File: config.mk
export PLATFORM = asap7
export DESIGN_NAME = pattern_generator_stream
export DESIGN_NICKNAME = d
export VERILOG_FILES = /design/src/rtl/pattern_generator_stream_pkg.sv /design/src/rtl/pattern_generator_stream_lfsr.sv /design/src/rtl/pattern_generator_stream.sv
export SDC_FILE = /design/constraint.sdc
export NUM_CORES = 1
export LEC_CHECK = 0
export ABC_AREA = 0
export ABC_CLOCK_PERIOD_IN_PS = 944
export BUFFER_PORTS_ARGS = -buffer_cell BUFx2_ASAP7_75t_R
export CAP_MARGIN = 20
export CORE_MARGIN = 1.5
export CORE_UTILIZATION = 45
export CORNER = WC
export DETAILED_ROUTE_END_ITERATION = 7
export GPL_ROUTABILITY_DRIVEN = 0
export GPL_TIMING_DRIVEN = 0
export PLACE_DENSITY_LB_ADDON = 0.25
export RECOVER_POWER = 25
export SYNTH_ARGS = -nofsm -noshare
export SYNTH_HDL_FRONTEND = slang
export SYNTH_SLANG_ARGS = --single-unit
export TNS_END_PERCENT = 5
File: constraint.sdc
# times in ps, capacitances in fF
create_clock -name clk -period 944 [get_ports clk]
set_input_delay 47.2 -clock clk [delete_from_list [all_inputs] [get_ports clk]]
set_output_delay 47.2 -clock clk [all_outputs]
set_load 5 [all_outputs]
File: src/rtl/pattern_generator_stream_pkg.sv
// Shared definitions for the stream test-pattern generator.
//   mode_e       : 3-bit pattern selector driven on the mode port
//   lfsr_taps()  : Galois feedback mask per LFSR width (MSB always set)
//   mode_active(): true for modes that actually emit lines
package pattern_gen_pkg;

    localparam int CB_LOG2_W = 2;

    typedef enum logic [2:0] {
        MODE_DISABLED = 3'd0,
        MODE_COUNT    = 3'd1,
        MODE_CONST    = 3'd2,
        MODE_CHECK    = 3'd3,
        MODE_RAMP     = 3'd4,
        MODE_HBAR     = 3'd5,
        MODE_NOISE    = 3'd6,
        MODE_RSVD     = 3'd7
    } mode_e;

    // Maximal-length right-shift Galois masks. The fallback keeps only the
    // MSB tap, which still makes the step invertible so a non-zero state
    // can never collapse to zero.
    function automatic logic [31:0] lfsr_taps(input int unsigned dw);
        case (dw)
            32'd3:   lfsr_taps = 32'h0000_0006;
            32'd4:   lfsr_taps = 32'h0000_000C;
            32'd5:   lfsr_taps = 32'h0000_0014;
            32'd6:   lfsr_taps = 32'h0000_0030;
            32'd7:   lfsr_taps = 32'h0000_0060;
            32'd8:   lfsr_taps = 32'h0000_00B8;
            32'd9:   lfsr_taps = 32'h0000_0110;
            32'd10:  lfsr_taps = 32'h0000_0240;
            32'd11:  lfsr_taps = 32'h0000_0500;
            32'd12:  lfsr_taps = 32'h0000_0E08;
            32'd13:  lfsr_taps = 32'h0000_1C80;
            32'd14:  lfsr_taps = 32'h0000_3802;
            32'd15:  lfsr_taps = 32'h0000_6000;
            32'd16:  lfsr_taps = 32'h0000_B400;
            32'd24:  lfsr_taps = 32'h00E1_0000;
            32'd32:  lfsr_taps = 32'h8020_0003;
            default: lfsr_taps = 32'd1 << (dw - 32'd1);
        endcase
    endfunction

    function automatic logic mode_active(input mode_e m);
        mode_active = (m != MODE_DISABLED) && (m != MODE_RSVD);
    endfunction

endpackage

File: src/rtl/pattern_generator_stream_lfsr.sv
// Galois LFSR used for the NOISE pattern.
//   clk, rst : clock, synchronous active-high reset
//   load     : load seed (a zero seed is replaced by 1)
//   seed     : seed value
//   en       : advance one step (ignored while load is high)
//   state    : value the register takes at the next edge, so the caller
//              can register it alongside the pixel it belongs to
module pattern_lfsr
    import pattern_gen_pkg::*;
#(
    parameter int DW = 12
) (
    input  logic          clk,
    input  logic          rst,
    input  logic          load,
    input  logic [DW-1:0] seed,
    input  logic          en,
    output logic [DW-1:0] state
);

    localparam logic [DW-1:0] TAPS = DW'(lfsr_taps(DW));

    logic [DW-1:0] state_q;
    logic [DW-1:0] state_d;

    function automatic logic [DW-1:0] lfsr_step(input logic [DW-1:0] s);
        lfsr_step = (s >> 1) ^ (s[0] ? TAPS : {DW{1'b0}});
    endfunction

    // Next-state selection: load wins over advance.
    always_comb begin
        state_d = state_q;
        if (load) begin
            state_d = (seed == {DW{1'b0}}) ? DW'(1) : seed;
        end else if (en) begin
            state_d = lfsr_step(state_q);
        end else begin
            state_d = state_q;
        end
    end

    // State register.
    always_ff @(posedge clk) begin
        if (rst) begin
            state_q <= DW'(1);
        end else begin
            state_q <= state_d;
        end
    end

    assign state = state_d;

endmodule

File: src/rtl/pattern_generator_stream.sv
// Sync-driven test-pattern generator with a valid/ready pixel stream.
// Every accepted sync emits one line of H_ACT pixels; f_sync together with
// sync starts a frame and latches the configuration shadow.
//   clk, rst           : clock, synchronous active-high reset
//   f_sync, sync       : frame start (qualified by sync), line start
//   mode .. cb_inv     : pattern configuration (sampled at frame start)
//   pix_data/valid/ready, pix_sol/eol/sof : output stream and line/frame flags
//   line_busy          : a line is being emitted
//   sync_err           : sticky, sync arrived while a line was still running
module pattern_generator_stream
    import pattern_gen_pkg::*;
#(
    parameter int DW    = 12,
    parameter int H_ACT = 1350,
    parameter int V_ACT = 24,
    parameter int DXW   = 2
) (
    input  logic                 clk,
    input  logic                 rst,
    input  logic                 f_sync,
    input  logic                 sync,
    input  logic [2:0]           mode,
    input  logic [DW-1:0]        const_val,
    input  logic [DXW-1:0]       dx,
    input  logic [DXW-1:0]       dy,
    input  logic [CB_LOG2_W-1:0] cb_log2,
    input  logic                 cb_inv,
    output logic [DW-1:0]        pix_data,
    output logic                 pix_valid,
    input  logic                 pix_ready,
    output logic                 pix_sol,
    output logic                 pix_eol,
    output logic                 pix_sof,
    output logic                 line_busy,
    output logic                 sync_err
);

    localparam int XW = $clog2(H_ACT + 1);
    localparam int YW = $clog2(V_ACT + 1);
    localparam logic [XW-1:0] X_LAST = XW'(H_ACT - 1);
    localparam logic [YW-1:0] Y_LAST = YW'(V_ACT - 1);

    // configuration shadow
    mode_e                mode_q,    mode_d;
    logic [DW-1:0]        const_q,   const_d;
    logic [DXW-1:0]       dx_q,      dx_d;
    logic [DXW-1:0]       dy_q,      dy_d;
    logic [CB_LOG2_W-1:0] cb_log2_q, cb_log2_d;
    logic                 cb_inv_q,  cb_inv_d;

    // position / generator state of the pixel currently presented
    logic [XW-1:0] x_q,   x_d;
    logic [YW-1:0] y_q,   y_d;
    logic [DW-1:0] cnt_q, cnt_d;
    logic [DW-1:0] row_q, row_d;
    logic [DW-1:0] acc_q, acc_d;

    // output register
    logic          valid_q, valid_d;
    logic [DW-1:0] data_q,  data_d;
    logic          sol_q,   sol_d;
    logic          eol_q,   eol_d;
    logic          sof_q,   sof_d;
    logic          err_q,   err_d;

    logic          xfer;
    logic          can_start;
    logic          frame_start;
    logic          start;
    mode_e         mode_eff;
    logic          lfsr_load;
    logic          lfsr_en;
    logic [DW-1:0] lfsr_nxt;

    function automatic logic [DW-1:0] pix_value(
        input mode_e                m,
        input logic [XW-1:0]        x,
        input logic [YW-1:0]        y,
        input logic [DW-1:0]        cnt,
        input logic [DW-1:0]        acc,
        input logic [DW-1:0]        noise,
        input logic [DW-1:0]        cval,
        input logic [CB_LOG2_W-1:0] cb,
        input logic                 inv
    );
        logic [3:0] xe;
        logic [3:0] ye;
        logic       cb_bit;
        // tile size tops out at 8, so bits 0..3 of x/y are all that matter
        xe     = 4'(x);
        ye     = 4'(y);
        cb_bit = xe[cb] ^ ye[cb] ^ inv;
        case (m)
            MODE_COUNT: pix_value = cnt;
            MODE_CONST: pix_value = cval;
            MODE_CHECK: pix_value = {DW{cb_bit}};
            MODE_RAMP:  pix_value = acc;
            MODE_HBAR:  pix_value = {DW{y[0]}};
            MODE_NOISE: pix_value = noise;
            default:    pix_value = {DW{1'b0}};
        endcase
    endfunction

    pattern_lfsr #(.DW(DW)) u_lfsr (
        .clk   (clk),
        .rst   (rst),
        .load  (lfsr_load),
        .seed  (const_val),
        .en    (lfsr_en),
        .state (lfsr_nxt)
    );

    // Line acceptance, shadow latch, counters and next output pixel.
    always_comb begin
        x_d       = x_q;
        y_d       = y_q;
        cnt_d     = cnt_q;
        row_d     = row_q;
        acc_d     = acc_q;
        valid_d   = valid_q;
        data_d    = data_q;
        sol_d     = sol_q;
        eol_d     = eol_q;
        sof_d     = sof_q;
        lfsr_load = 1'b0;
        lfsr_en   = 1'b0;

        xfer        = valid_q & pix_ready;
        // a new line may start when idle, or right as the eol pixel leaves
        can_start   = ~valid_q | (xfer & eol_q);
        frame_start = sync & f_sync & can_start;
        // a frame start is judged against the configuration it brings in
        mode_eff    = frame_start ? mode_e'(mode) : mode_q;
        start       = sync & can_start & mode_active(mode_eff);

        mode_d    = mode_eff;
        const_d   = frame_start ? const_val : const_q;
        dx_d      = frame_start ? dx        : dx_q;
        dy_d      = frame_start ? dy        : dy_q;
        cb_log2_d = frame_start ? cb_log2   : cb_log2_q;
        cb_inv_d  = frame_start ? cb_inv    : cb_inv_q;

        if (sync && !can_start) begin
            err_d = 1'b1;
        end else begin
            err_d = err_q;
        end

        if (start) begin
            valid_d = 1'b1;
            sol_d   = 1'b1;
            sof_d   = f_sync;
            x_d     = {XW{1'b0}};
            if (f_sync) begin
                y_d       = {YW{1'b0}};
                cnt_d     = {DW{1'b0}};
                row_d     = const_val;
                acc_d     = const_val;
                lfsr_load = 1'b1;
            end else begin
                y_d     = (y_q == Y_LAST) ? {YW{1'b0}} : y_q + YW'(1);
                // a coincident eol transfer still counts toward the frame
                cnt_d   = cnt_q + DW'(xfer);
                row_d   = row_q + DW'(dy_q);
                acc_d   = row_q + DW'(dy_q);
                lfsr_en = xfer;
            end
        end else if (xfer) begin
            cnt_d   = cnt_q + DW'(1);
            lfsr_en = 1'b1;
            sol_d   = 1'b0;
            sof_d   = 1'b0;
            if (eol_q) begin
                valid_d = 1'b0;
            end else begin
                x_d   = x_q + XW'(1);
                acc_d = acc_q + DW'(dx_q);
            end
        end else begin
            valid_d = valid_q;
        end

        if (start || xfer) begin
            eol_d = valid_d & (x_d == X_LAST);
        end else begin
            eol_d = eol_q;
        end

        if (start || (xfer && !eol_q)) begin
            data_d = pix_value(mode_d, x_d, y_d, cnt_d, acc_d, lfsr_nxt,
                               const_d, cb_log2_d, cb_inv_d);
        end else if (xfer) begin
            data_d = {DW{1'b0}};
        end else begin
            data_d = data_q;
        end
    end

    // State and output registers.
    always_ff @(posedge clk) begin
        if (rst) begin
            mode_q    <= MODE_DISABLED;
            const_q   <= {DW{1'b0}};
            dx_q      <= {DXW{1'b0}};
            dy_q      <= {DXW{1'b0}};
            cb_log2_q <= {CB_LOG2_W{1'b0}};
            cb_inv_q  <= 1'b0;
            x_q       <= {XW{1'b0}};
            y_q       <= {YW{1'b0}};
            cnt_q     <= {DW{1'b0}};
            row_q     <= {DW{1'b0}};
            acc_q     <= {DW{1'b0}};
            valid_q   <= 1'b0;
            data_q    <= {DW{1'b0}};
            sol_q     <= 1'b0;
            eol_q     <= 1'b0;
            sof_q     <= 1'b0;
            err_q     <= 1'b0;
        end else begin
            mode_q    <= mode_d;
            const_q   <= const_d;
            dx_q      <= dx_d;
            dy_q      <= dy_d;
            cb_log2_q <= cb_log2_d;
            cb_inv_q  <= cb_inv_d;
            x_q       <= x_d;
            y_q       <= y_d;
            cnt_q     <= cnt_d;
            row_q     <= row_d;
            acc_q     <= acc_d;
            valid_q   <= valid_d;
            data_q    <= data_d;
            sol_q     <= sol_d;
            eol_q     <= eol_d;
            sof_q     <= sof_d;
            err_q     <= err_d;
        end
    end

    assign pix_data  = data_q;
    assign pix_valid = valid_q;
    assign pix_sol   = sol_q;
    assign pix_eol   = eol_q;
    assign pix_sof   = sof_q;
    assign line_busy = valid_q;
    assign sync_err  = err_q;

endmodule

==> results.py, run 1 <==
metrics = {
    "outcome": {
        "status": "complete, no violations",
    },
    "placement": {
        "dp_hpwl_microns": 1590,
        "dpl_cell_area_sq_um": 92.0,
        "portBuffers": 43,
        "place_inst": 812,
    },
    "worst_setup_path": {
        "crit_path_end_kind": "flop",
        "cp_slowest_stage_delay_ps": 115,
        "worstPathMaxFanout": 11,
        "cp-start-kind": "flop",
        "worstReg2RegStart": "line_busy$_SDFF_PP0_",
        "crit_chain": "INVx1 > OA21x2 > BUFx3 > OAI21x1 > OA211x2 > BUFx6f > OR3x1 > OA211x2 > XOR2x2 > AND5x1 > OR3x1 > BUFx6f > OA211x2 > BUFx6f",
        "critical_path_class": "reg2reg",
        "required_ps": 1025,
        "critPathTopFamily": "compound AO/OA/AOI/OAI gates",
        "crit_start": "line_busy$_SDFF_PP0_",
        "slowest_stage": "DFFHQNx1",
        "cp.arrival_ps": 952,
        "cp_num_buf_inv": 5,
    },
    "die": {
        "io_pins": 45,
        "die_w_microns": 16.8,
        "die_area_sq_um": 283,
        "core_area_sq_um": 186,
        "start_util_pct": 46.2,
        "dieHeight_microns": 16.8,
        "std_cell_rows": 50,
    },
    "timing": {
        "grt_setup_unrepaired": "no",
        "period_needed_ps": 872,
        "final.setup.tns_ps": 0,
        "skew_ps": 7.33,
        "worst_pin_slew_ps": 185,
        "drv_slew": 0,
        "period_share_pct": 92.3,
        "fmax_ghz": 1.15,
        "finalSetupViolations": 0,
        "slew_headroom_pct": 42.3,
        "hold_viol": 0,
    },
    "synth": {
        "synthesis.nets": 698,
        "netlist_area_sq_um": 85.9,
        "synth_top_area_share_pct": 35.0,
        "synth_flop_cell": "DFFHQNx1",
        "synth.yosys.seq_area_share_pct": 35.0,
        "ys_seq_elements": 103,
        "yosysWarnings": 1,
        "yosysMostFrequentCell": "DFFHQNx1",
        "synth_area_per_cell_sq_um": 0.128,
        "async_flop_share_pct": 0,
        "synthTopCellsByCount": "DFFHQNx1, AND2x2, INVx1",
        "synth.distinct_cells": 41,
        "syn_inst": 669,
        "synth_top_area_cell": "DFFHQNx1",
        "synth_area_leaders": "DFFHQNx1, AND2x2, AND3x1",
    },
    "power": {
        "pwr-share-comb_pct": 25.7,
        "vdd_drop_max_v": 0.000797,
        "internal_power_w": 0.000168,
        "p_sw_share_pct": 30.0,
        "seq_power_share_pct": 46.9,
        "pwr-share-clk_pct": 27.4,
        "p_leak_nw": 1220,
        "p_switching_w": 0.0000726,
        "cellPowerDensity_mw_per_mm2": 2560,
    },
    "clock_network": {
        "cts_buffers": 9,
        "cts_tree": "done",
        "cts_hold_buffers": 3,
        "clock_latency_ps": 99,
        "cts_max_level": 3,
        "clk_pin_slew_ps": 44,
        "cts_sinks": 103,
        "cts_buffer_depth": 2,
        "postCtsSetupBuffers": 0,
        "cts_resized": 0,
        "cts_root_buffer": "BUFx4",
    },
    "final_layout": {
        "drive_above_1_share_pct": 37.8,
        "utilization_pct": 50.7,
        "nets": 755,
        "syn2layout_area_growth_pct": 9.69,
        "diodes": 0,
        "design_area_sq_um": 94.3,
        "final_cells": 831,
    },
    "grt": {
        "grt_pass1_vias": 5834,
        "grt_overflow": 0,
        "grt_usage_pct": 8.82,
        "grt_pass1_wl_microns": 3120,
        "grt_max_degree": 17,
    },
    "drt": {
        "drtPass1Iterations": 4,
        "ant_nets": 0,
        "viasPerCell": 7.86,
        "drt_first_iter_violations": 125,
        "routed-via-count": 6535,
        "wl_per_cell_microns": 2.53,
        "wirelength_microns": 2100,
        "drc": 0,
    },
    "min_path": {
        "hp-start": "cb_inv",
        "hp-class": "in2reg",
    },
    "flow_run": {
        "cap_violations": 0,
    },
}
final timing paths:
kind / endpoint / slack [ps] / cells after the start
min reg2reg: row_q[11]$_SDFFE_PP0P_ / 94 / 1
max: pix_data[1]$_SDFFE_PP0P_ / 72 / 14
max reg2reg: pix_data[1]$_SDFFE_PP0P_ / 72 / 14
min: cb_inv_q$_SDFF_PP0_ / 6 / 4
sequential cells by signal, indices dropped and copies added (netlist names):
name,count
pix_sof,1
row_q,12
u_lfsr.state_q,12
sync_err,1
pix_eol,1
line_busy,1
dx_q,2
cb_log2_q,2
pix_sol,1
dy_q,2
acc_q,12
x_q,11
cb_inv_q,1
y_q,5
const_q,12
pix_data,12
cnt_q,12
mode_q,3
final cells by class:
class / count / area [sq um]
Clock buffer: 14 / 1.91
Buffer: 48 / 4.02
Fill cell: 964 / 91.6
Sequential cell: 103 / 30.0
Clock inverter: 2 / 0.204
Tap cell: 100 / 2.92
Timing Repair Buffer: 46 / 3.35
Multi-Input combinational cell: 460 / 49.3
Inverter: 58 / 2.57
metal layers:
metal / part of all wire, % / routed length, microns / global-route usage [%] / vias to the layer above
M7: 0 / 0 / 0 / -
M6: 0 / 0 / 0 / 0
M5: 2.1 / 44 / 1.83 / 0
M4: 11 / 223 / 2.41 / 54
M3: 50 / 1050 / 18.4 / 436
M2: 37 / 788 / 19.8 / 3599
M1: - / - / - / 2446
layout by cell type (no fill, tap or decap), types with 13 or more instances in the layout:
cell type  instances
DFFHQNx1         103
BUFx2             88
INVx1             57
AND2x2            56
AND3x1            42
NAND2x1           41
NOR2x1            39
AO21x1            39
OR3x1             37
OA211x2           31
OA21x2            20
XOR2x2            19
OAI21x1           17
AOI21x1           13
AO221x1           13
logic make-up after synthesis:
kind of cell	share of synthesized area, %
and+or+nand+nor	27.0
AOI/OAI and AO/OA	24.2
buffers and inverters	7.74
DFF	35.0
xor gates and xnor gates	5.60
adders and majority gates	0.475
stage by stage:
step | total power, W | hold WS, ps | setup slack (ps)
6_report | 0.000242 | 5.89 | 72.3
2_1_floorplan | 0.000167 | 58.6 | 198
3_3_place_gp | 0.000178 | 91.0 | 140
3_5_place_dp | 0.000179 | 91.4 | 137
4_1_cts | 0.000241 | 3.02 | 132
5_1_grt | 0.000247 | 2.88 | 58.8
tightest hold or removal path, delay by kind of cell:
kind                   cells  cell delay, ps
AOI/OAI and AO/OA          1              27
buffers and inverters      1              25
and+or+nand+nor            2              30
power by group through the flow:
stage	logic, W	registers (W)	clock network (W)
floorplan	0.0000497	0.000117	0
global placement	0.0000607	0.000118	0
detailed placement	0.0000611	0.000118	0
CTS	0.0000615	0.000113	0.0000664
global route	0.0000642	0.000114	0.0000693
finish	0.0000621	0.000113	0.0000663
Note: power is estimated with default switching activity, not from simulation.
==> inputs of run 2 (changes only) <==
--- a/config.mk
+++ b/config.mk
@@ -12,6 +12,7 @@
 export CORE_MARGIN = 1.5
 export CORE_UTILIZATION = 45
 export CORNER = WC
+export CTS_BUF_LIST = BUFx8_ASAP7_75t_R
 export DETAILED_ROUTE_END_ITERATION = 7
 export GPL_ROUTABILITY_DRIVEN = 0
 export GPL_TIMING_DRIVEN = 0
==> run 2 against run 1 <==
  * Hold slack improved by 6.4 ps
  * Sequential share of layout area increased by 0.089 points
  * Setup slack improved by 8.2 ps
  * Flip-flop and latch count unchanged
  * Global-route usage about the same
  * Core utilization decreased by 0.14 points
  * Routed wire length down 0.29%
  * Combinational power about the same
  * Critical path type unchanged
  * Highest routed layer unchanged
==> results.py, run 2 (synthesis gave the netlist of run 1 again) <==
metrics = {
    "final_layout": {
        "utilization_pct": 50.6,
        "diodes": 0,
        "layout_commonest_cell": "DFFHQNx1",
        "nets": 752,
        "nFillCells": 958,
        "drive_above_1_share_pct": 37.2,
        "syn2layout_area_growth_pct": 9.38,
        "final_cells": 828,
        "mostFrequentLayoutCells": "DFFHQNx1, BUFx2, INVx1",
    },
    "outcome": {
        "status": "complete, no violations",
    },
    "min_path": {
        "hp-class": "in2reg",
    },
    "drt": {
        "routed-via-count": 6490,
        "ant_nets": 0,
        "wirelength_microns": 2100,
        "wl_per_cell_microns": 2.53,
        "drc": 0,
        "viasPerCell": 7.84,
        "drtPass1Iterations": 4,
        "drt_first_iter_violations": 144,
    },
    "die": {
        "die_w_microns": 16.8,
        "dieHeight_microns": 16.8,
        "io_pins": 45,
        "core_area_sq_um": 186,
        "start_util_pct": 46.2,
        "die_area_sq_um": 283,
        "std_cell_rows": 50,
    },
    "clock_network": {
        "cts_buffer_depth": 2,
        "cts_tree": "done",
        "cts_resized": 0,
        "cts_buffers": 9,
        "cts_root_buffer": "BUFx8",
        "postCtsSetupBuffers": 0,
        "cts_hold_buffers": 0,
        "clk_pin_slew_ps": 32,
        "clock_latency_ps": 80,
        "cts_max_level": 3,
        "cts_sinks": 103,
    },
    "timing": {
        "worst_pin_slew_ps": 178,
        "period_share_pct": 91.5,
        "final.setup.tns_ps": 0,
        "grt_setup_unrepaired": "no",
        "finalSetupViolations": 0,
        "slew_headroom_pct": 44.3,
        "period_needed_ps": 863,
        "drv_slew": 0,
        "hold_viol": 0,
        "worst_slack_ps": 80.5,
        "fmax_ghz": 1.16,
        "skew_ps": 5.06,
    },
    "power": {
        "pwr-share-clk_pct": 26.5,
        "internal_power_w": 0.000165,
        "pwr-share-comb_pct": 25.8,
        "p_leak_nw": 1210,
        "p_switching_w": 0.0000735,
        "seq_power_share_pct": 47.6,
        "cellPowerDensity_mw_per_mm2": 2550,
        "p_sw_share_pct": 30.7,
        "vdd_drop_max_v": 0.000846,
        "power_w": 0.000239,
    },
    "placement": {
        "post-place-ws_ps": 137,
        "place_inst": 812,
        "portBuffers": 43,
        "dp_hpwl_microns": 1590,
    },
    "worst_setup_path": {
        "cp.arrival_ps": 928,
        "critical_path_class": "reg2reg",
        "crit_path_end_kind": "flop",
        "cp_slowest_stage_delay_ps": 110,
        "worstPathMaxFanout": 11,
        "required_ps": 1008,
        "cp-start-kind": "flop",
        "crit_chain": "INVx1 > OA21x2 > BUFx3 > OAI21x1 > OA211x2 > BUFx6f > OR3x1 > OA211x2 > XOR2x2 > AND5x1 > OR3x1 > BUFx6f > OA211x2 > BUFx6f",
        "slowest_stage": "DFFHQNx1",
        "r2r_setup_slack_ps": 81,
    },
    "grt": {
        "grt_pass1_wl_microns": 3120,
        "grt_usage_pct": 8.80,
        "grt_overflow": 0,
        "grt_max_degree": 17,
        "grt_pass1_vias": 5818,
    },
    "flow_run": {
        "cap_violations": 0,
    },
}
[run 2: cell count changes in the layout (fill, tap and decap cells not counted), sizes merged]
| cell | previous run | this run |
|---|---|---|
| INV | 60 | 65 |
| BUF | 108 | 100 |
[run 2: through the flow]
step                      area (sq um)  hold WS (ps)
after global routing              94.0          11.6
after floorplan                   85.9          58.6
after detailed placement          92.0          91.4
final                             94.0          12.3
after CTS                         94.1          12.5
after global placement            92.0          91.0
[run 2: worst max-delay path: cells and delay by family, from the launching register on]
kind / cells / cell delay [ps]
AND/OR/NAND/NOR: 3 / 160
flip-flops: 1 / 110
AO/OA/AOI/OAI: 5 / 283
XOR/XNOR: 1 / 56
buffers and inverters: 5 / 231
[run 2: cell type report]
class	count	area, sq um	share of cell area, %
plain buffers	48	4.02	4.28
clock buffers	9	1.57	1.68
clock inverters	7	0.496	0.527
inverters	58	2.57	2.73
multi-input cells	460	49.3	52.4
flip-flops and latches	103	30.0	32.0
well taps	100	2.92	3.10
repair buffers	43	3.13	3.33
[run 2: power by group through the flow]
stage	logic, W	clock network [W]	registers (W)
2_1_floorplan	0.0000497	0	0.000117
3_5_place_dp	0.0000611	0	0.000118
6_report	0.0000619	0.0000635	0.000114
4_1_cts	0.0000613	0.0000634	0.000114
3_3_place_gp	0.0000607	0	0.000118
5_1_grt	0.0000641	0.0000665	0.000114
[run 2: metal layers]
| layer | wire length [microns] | GRT usage, % |
|---|---|---|
| M4 | 224 | 2.12 |
| M2 | 780 | 19.8 |
| M3 | 1050 | 18.4 |
| M6 | 0 | 0 |
| M5 | 46 | 2.05 |
| M7 | 0 | 0 |
[run 2: final timing paths]
| check | startpoint | endpoint | cells after the start |
|---|---|---|---|
| worst min-delay path | const_val[9] | u_lfsr.state_q[9]$_SDFF_PP0_ | 3 |
| worst max-delay path | line_busy$_SDFF_PP0_ | pix_data[11]$_SDFFE_PP0P_ | 14 |
| worst max register to register | line_busy$_SDFF_PP0_ | pix_data[11]$_SDFFE_PP0P_ | 14 |
| worst min register to register | row_q[11]$_SDFFE_PP0P_ | row_q[11]$_SDFFE_PP0P_ | 1 |
==> inputs of run 3 (changes only) <==
--- a/config.mk
+++ b/config.mk
@@ -16,9 +16,11 @@
 export DETAILED_ROUTE_END_ITERATION = 7
 export GPL_ROUTABILITY_DRIVEN = 0
 export GPL_TIMING_DRIVEN = 0
-export PLACE_DENSITY_LB_ADDON = 0.25
+export PLACE_DENSITY = 0.7
 export RECOVER_POWER = 25
 export SYNTH_ARGS = -nofsm -noshare
 export SYNTH_HDL_FRONTEND = slang
+export SYNTH_HIERARCHICAL = 1
+export SYNTH_MINIMUM_KEEP_SIZE = 0
 export SYNTH_SLANG_ARGS = --single-unit
 export TNS_END_PERCENT = 5
==> run 3 against run 2 <==
  * Via count increased by 5.3%
  * Critical endpoint is now pix_data[7]$_SDFFE_PP0P_
  * Critical path depth grew 2
  * Power up 6.0%
  * Clock power grew 8.3%
  * Design area grew 5.8%
  * Fmax grew 7.4%
  * Largest power group unchanged
  * Synthesized cell count is 9.0% higher
  * Hold slack got worse by 2.6 ps
==> results.py, run 3 <==
metrics = {
    "synth": {
        "synth_area_leaders": "DFFHQNx1, OA21x2, AND2x2",
        "synth_flop_cell": "DFFHQNx1",
        "yosysMostFrequentCell": "DFFHQNx1",
        "syn_inst": 729,
        "synth_top_area_share_pct": 32.9,
        "yosysWarnings": 33,
        "ys_seq_elements": 103,
        "synth_area_per_cell_sq_um": 0.125,
        "synth_top_area_cell": "DFFHQNx1",
        "synth.yosys.seq_area_share_pct": 32.9,
        "synth.distinct_cells": 40,
        "synthTopCellsByCount": "DFFHQNx1, INVx1, AND2x2",
        "async_flop_share_pct": 0,
        "synthesis.nets": 758,
        "netlist_area_sq_um": 91.3,
    },
    "worst_setup_path": {
        "crit_chain": "INVx1 > AO21x1 > NAND2x1 > BUFx2 > OR3x1 > BUFx2 > INVx1 > BUFx6f > INVx2 > BUFx6f > OA211x2 > OR2x2 > AO222x2 > AOI21x1 > OA211x2 > AOI211x1",
        "crit_path_end_kind": "flop",
        "critPathTopFamily": "buffers and inverters",
        "cp.arrival_ps": 876,
        "worstPathMaxFanout": 10,
        "cp-start-kind": "flop",
        "rr_worst_depth": 16,
        "cp_slowest_stage_delay_ps": 103,
        "required_ps": 1016,
        "slowest_stage": "DFFHQNx1",
        "cp_num_buf_inv": 7,
        "timing.rr.end": "pix_data[7]$_SDFFE_PP0P_",
        "worstReg2RegStart": "pix_eol$_SDFFE_PP0P_",
        "r2r_setup_slack_ps": 140,
        "critical_path_class": "reg2reg",
    },
    "drt": {
        "wl_m3_microns": 1030,
        "viasPerCell": 7.67,
        "wl_m2_microns": 830,
        "drtPass1Iterations": 4,
        "m4_length_microns": 184,
        "wirelength_microns": 2080,
        "drc": 0,
        "routed-via-count": 6836,
        "wl_per_cell_microns": 2.33,
        "ant_nets": 0,
        "drt_first_iter_violations": 155,
    },
    "grt": {
        "grt_usage_pct": 8.38,
        "grt_pass1_vias": 6181,
        "grt_pass1_wl_microns": 3210,
        "grt_overflow": 0,
        "grt_max_degree": 17,
    },
    "timing": {
        "slew_headroom_pct": 41.0,
        "drv_slew": 0,
        "fin_hold_ws_ps": 9.70,
        "final.setup.tns_ps": 0,
        "worst_pin_slew_ps": 189,
        "finalSetupViolations": 0,
        "hold_viol": 0,
        "period_share_pct": 85.2,
        "skew_ps": 5.20,
        "grt_setup_unrepaired": "no",
        "fmax_ghz": 1.24,
        "worst_slack_ps": 140,
        "period_needed_ps": 804,
    },
    "clock_network": {
        "cts_hold_buffers": 0,
        "cts_resized": 0,
        "clk_pin_slew_ps": 29,
        "postCtsSetupBuffers": 0,
        "cts_sinks": 103,
        "clock_latency_ps": 81,
        "cts_buffers": 9,
        "cts_root_buffer": "BUFx8",
        "cts_max_level": 3,
        "cts_tree": "done",
        "cts_buffer_depth": 2,
    },
    "placement": {
        "place_inst": 875,
        "dp_hpwl_microns": 1650,
        "portBuffers": 42,
        "dpl_cell_area_sq_um": 97.4,
        "post-place-ws_ps": 187,
    },
    "die": {
        "dieHeight_microns": 17.2,
        "die_area_sq_um": 297,
        "die_w_microns": 17.2,
        "std_cell_rows": 52,
        "io_pins": 45,
        "core_area_sq_um": 199,
        "start_util_pct": 45.8,
    },
    "power": {
        "seq_power_share_pct": 45.4,
        "p_switching_w": 0.0000772,
        "internal_power_w": 0.000175,
        "p_leak_nw": 1290,
        "pwr-share-clk_pct": 27.1,
        "cellPowerDensity_mw_per_mm2": 2550,
        "pwr-share-comb_pct": 27.6,
        "vdd_drop_max_v": 0.00118,
        "p_sw_share_pct": 30.4,
    },
    "min_path": {
        "holdPathEnd": "u_lfsr/state_q[0]$_SDFF_PP1_",
        "hp-start": "rst",
        "worstHoldPathCells": 3,
        "hp-class": "in2reg",
    },
    "flow_run": {
        "cap_violations": 0,
    },
    "final_layout": {
        "nets": 811,
        "multi_input_area_sq_um": 54.4,
        "design_area_sq_um": 99.5,
        "syn2layout_area_growth_pct": 8.96,
        "mostFrequentLayoutCells": "DFFHQNx1, BUFx2, INVx1",
        "seqCellArea_sq_um": 30.0,
        "drive_above_1_share_pct": 40.7,
        "nFillCells": 1036,
        "final_cells": 891,
        "diodes": 0,
        "layout_commonest_cell": "DFFHQNx1",
    },
    "outcome": {
        "status": "complete, no violations",
    },
}
-- run 3: final cells by class --
| cell class | instances | share of cell area, % |
|---|---|---|
| buffer | 50 | 3.86 |
| clock buffer | 11 | 1.94 |
| clock inverter | 5 | 0.396 |
| inverter | 63 | 2.79 |
| multi-input combinational | 513 | 54.7 |
| sequential | 103 | 30.2 |
| tap | 104 | 3.05 |
| timing repair buffer | 42 | 3.08 |
-- run 3: worst register-to-register path, delay by kind of cell, from the launching register on --
kind | cells | stage delay [ps]
AOI/OAI and AO/OA | 6 | 279
DFF | 1 | 103
and+or+nand+nor | 3 | 131
buffers and inverters | 7 | 284
-- run 3: cells by family after synthesis --
| family | after synthesis | share of synthesized area [%] |
|---|---|---|
| XOR/XNOR | 32 | 5.65 |
| adder cells (fa/ha/maj) | 2 | 0.447 |
| flip-flops | 103 | 32.9 |
| buffers and inverters | 113 | 7.48 |
| AND/OR/NAND/NOR | 273 | 27.2 |
| AO/OA/AOI/OAI | 206 | 26.3 |
-- run 3: per-layer routing --
layer	up-vias	global-route usage (%)	share of wire, %
M4	37	2.24	8.9
M5	0	1.53	1.6
M2	3772	19.7	40
M6	0	0	0
M1	2638	-	-
M3	389	17.1	49
M7	-	0	0
-- run 3: how the worst max path moves through the flow --
stage / startpoint / cells past startpoint / slack [ps] / endpoint
global placement: pix_eol$_SDFFE_PP0P_ / 16 / 190 / pix_data[7]$_SDFFE_PP0P_
finish: pix_eol$_SDFFE_PP0P_ / 16 / 140 / pix_data[7]$_SDFFE_PP0P_
CTS: pix_eol$_SDFFE_PP0P_ / 16 / 177 / pix_data[7]$_SDFFE_PP0P_
global route: pix_eol$_SDFFE_PP0P_ / 16 / 114 / pix_data[6]$_SDFFE_PP0P_
floorplan: pix_eol$_SDFFE_PP0P_ / 16 / 246 / pix_data[6]$_SDFFE_PP0P_
detailed placement: pix_eol$_SDFFE_PP0P_ / 16 / 187 / pix_data[7]$_SDFFE_PP0P_
-- run 3: power groups by stage --
stage	clock [W]	combinational, W	sequential [W]
global route	0.0000721	0.0000728	0.000115
detailed placement	0	0.0000697	0.000119
global placement	0	0.0000689	0.000119
finish	0.0000688	0.0000699	0.000115
floorplan	0	0.0000584	0.000118
CTS	0.0000694	0.0000700	0.000115
-- run 3: per-stage QoR --
step / power (W) / utilization [%]
after detailed placement: 0.000189 / 48.8
after global routing: 0.000260 / 49.9
after CTS: 0.000254 / 50.0
after floorplan: 0.000177 / -
after global placement: 0.000188 / 48.8
final: 0.000254 / 49.9
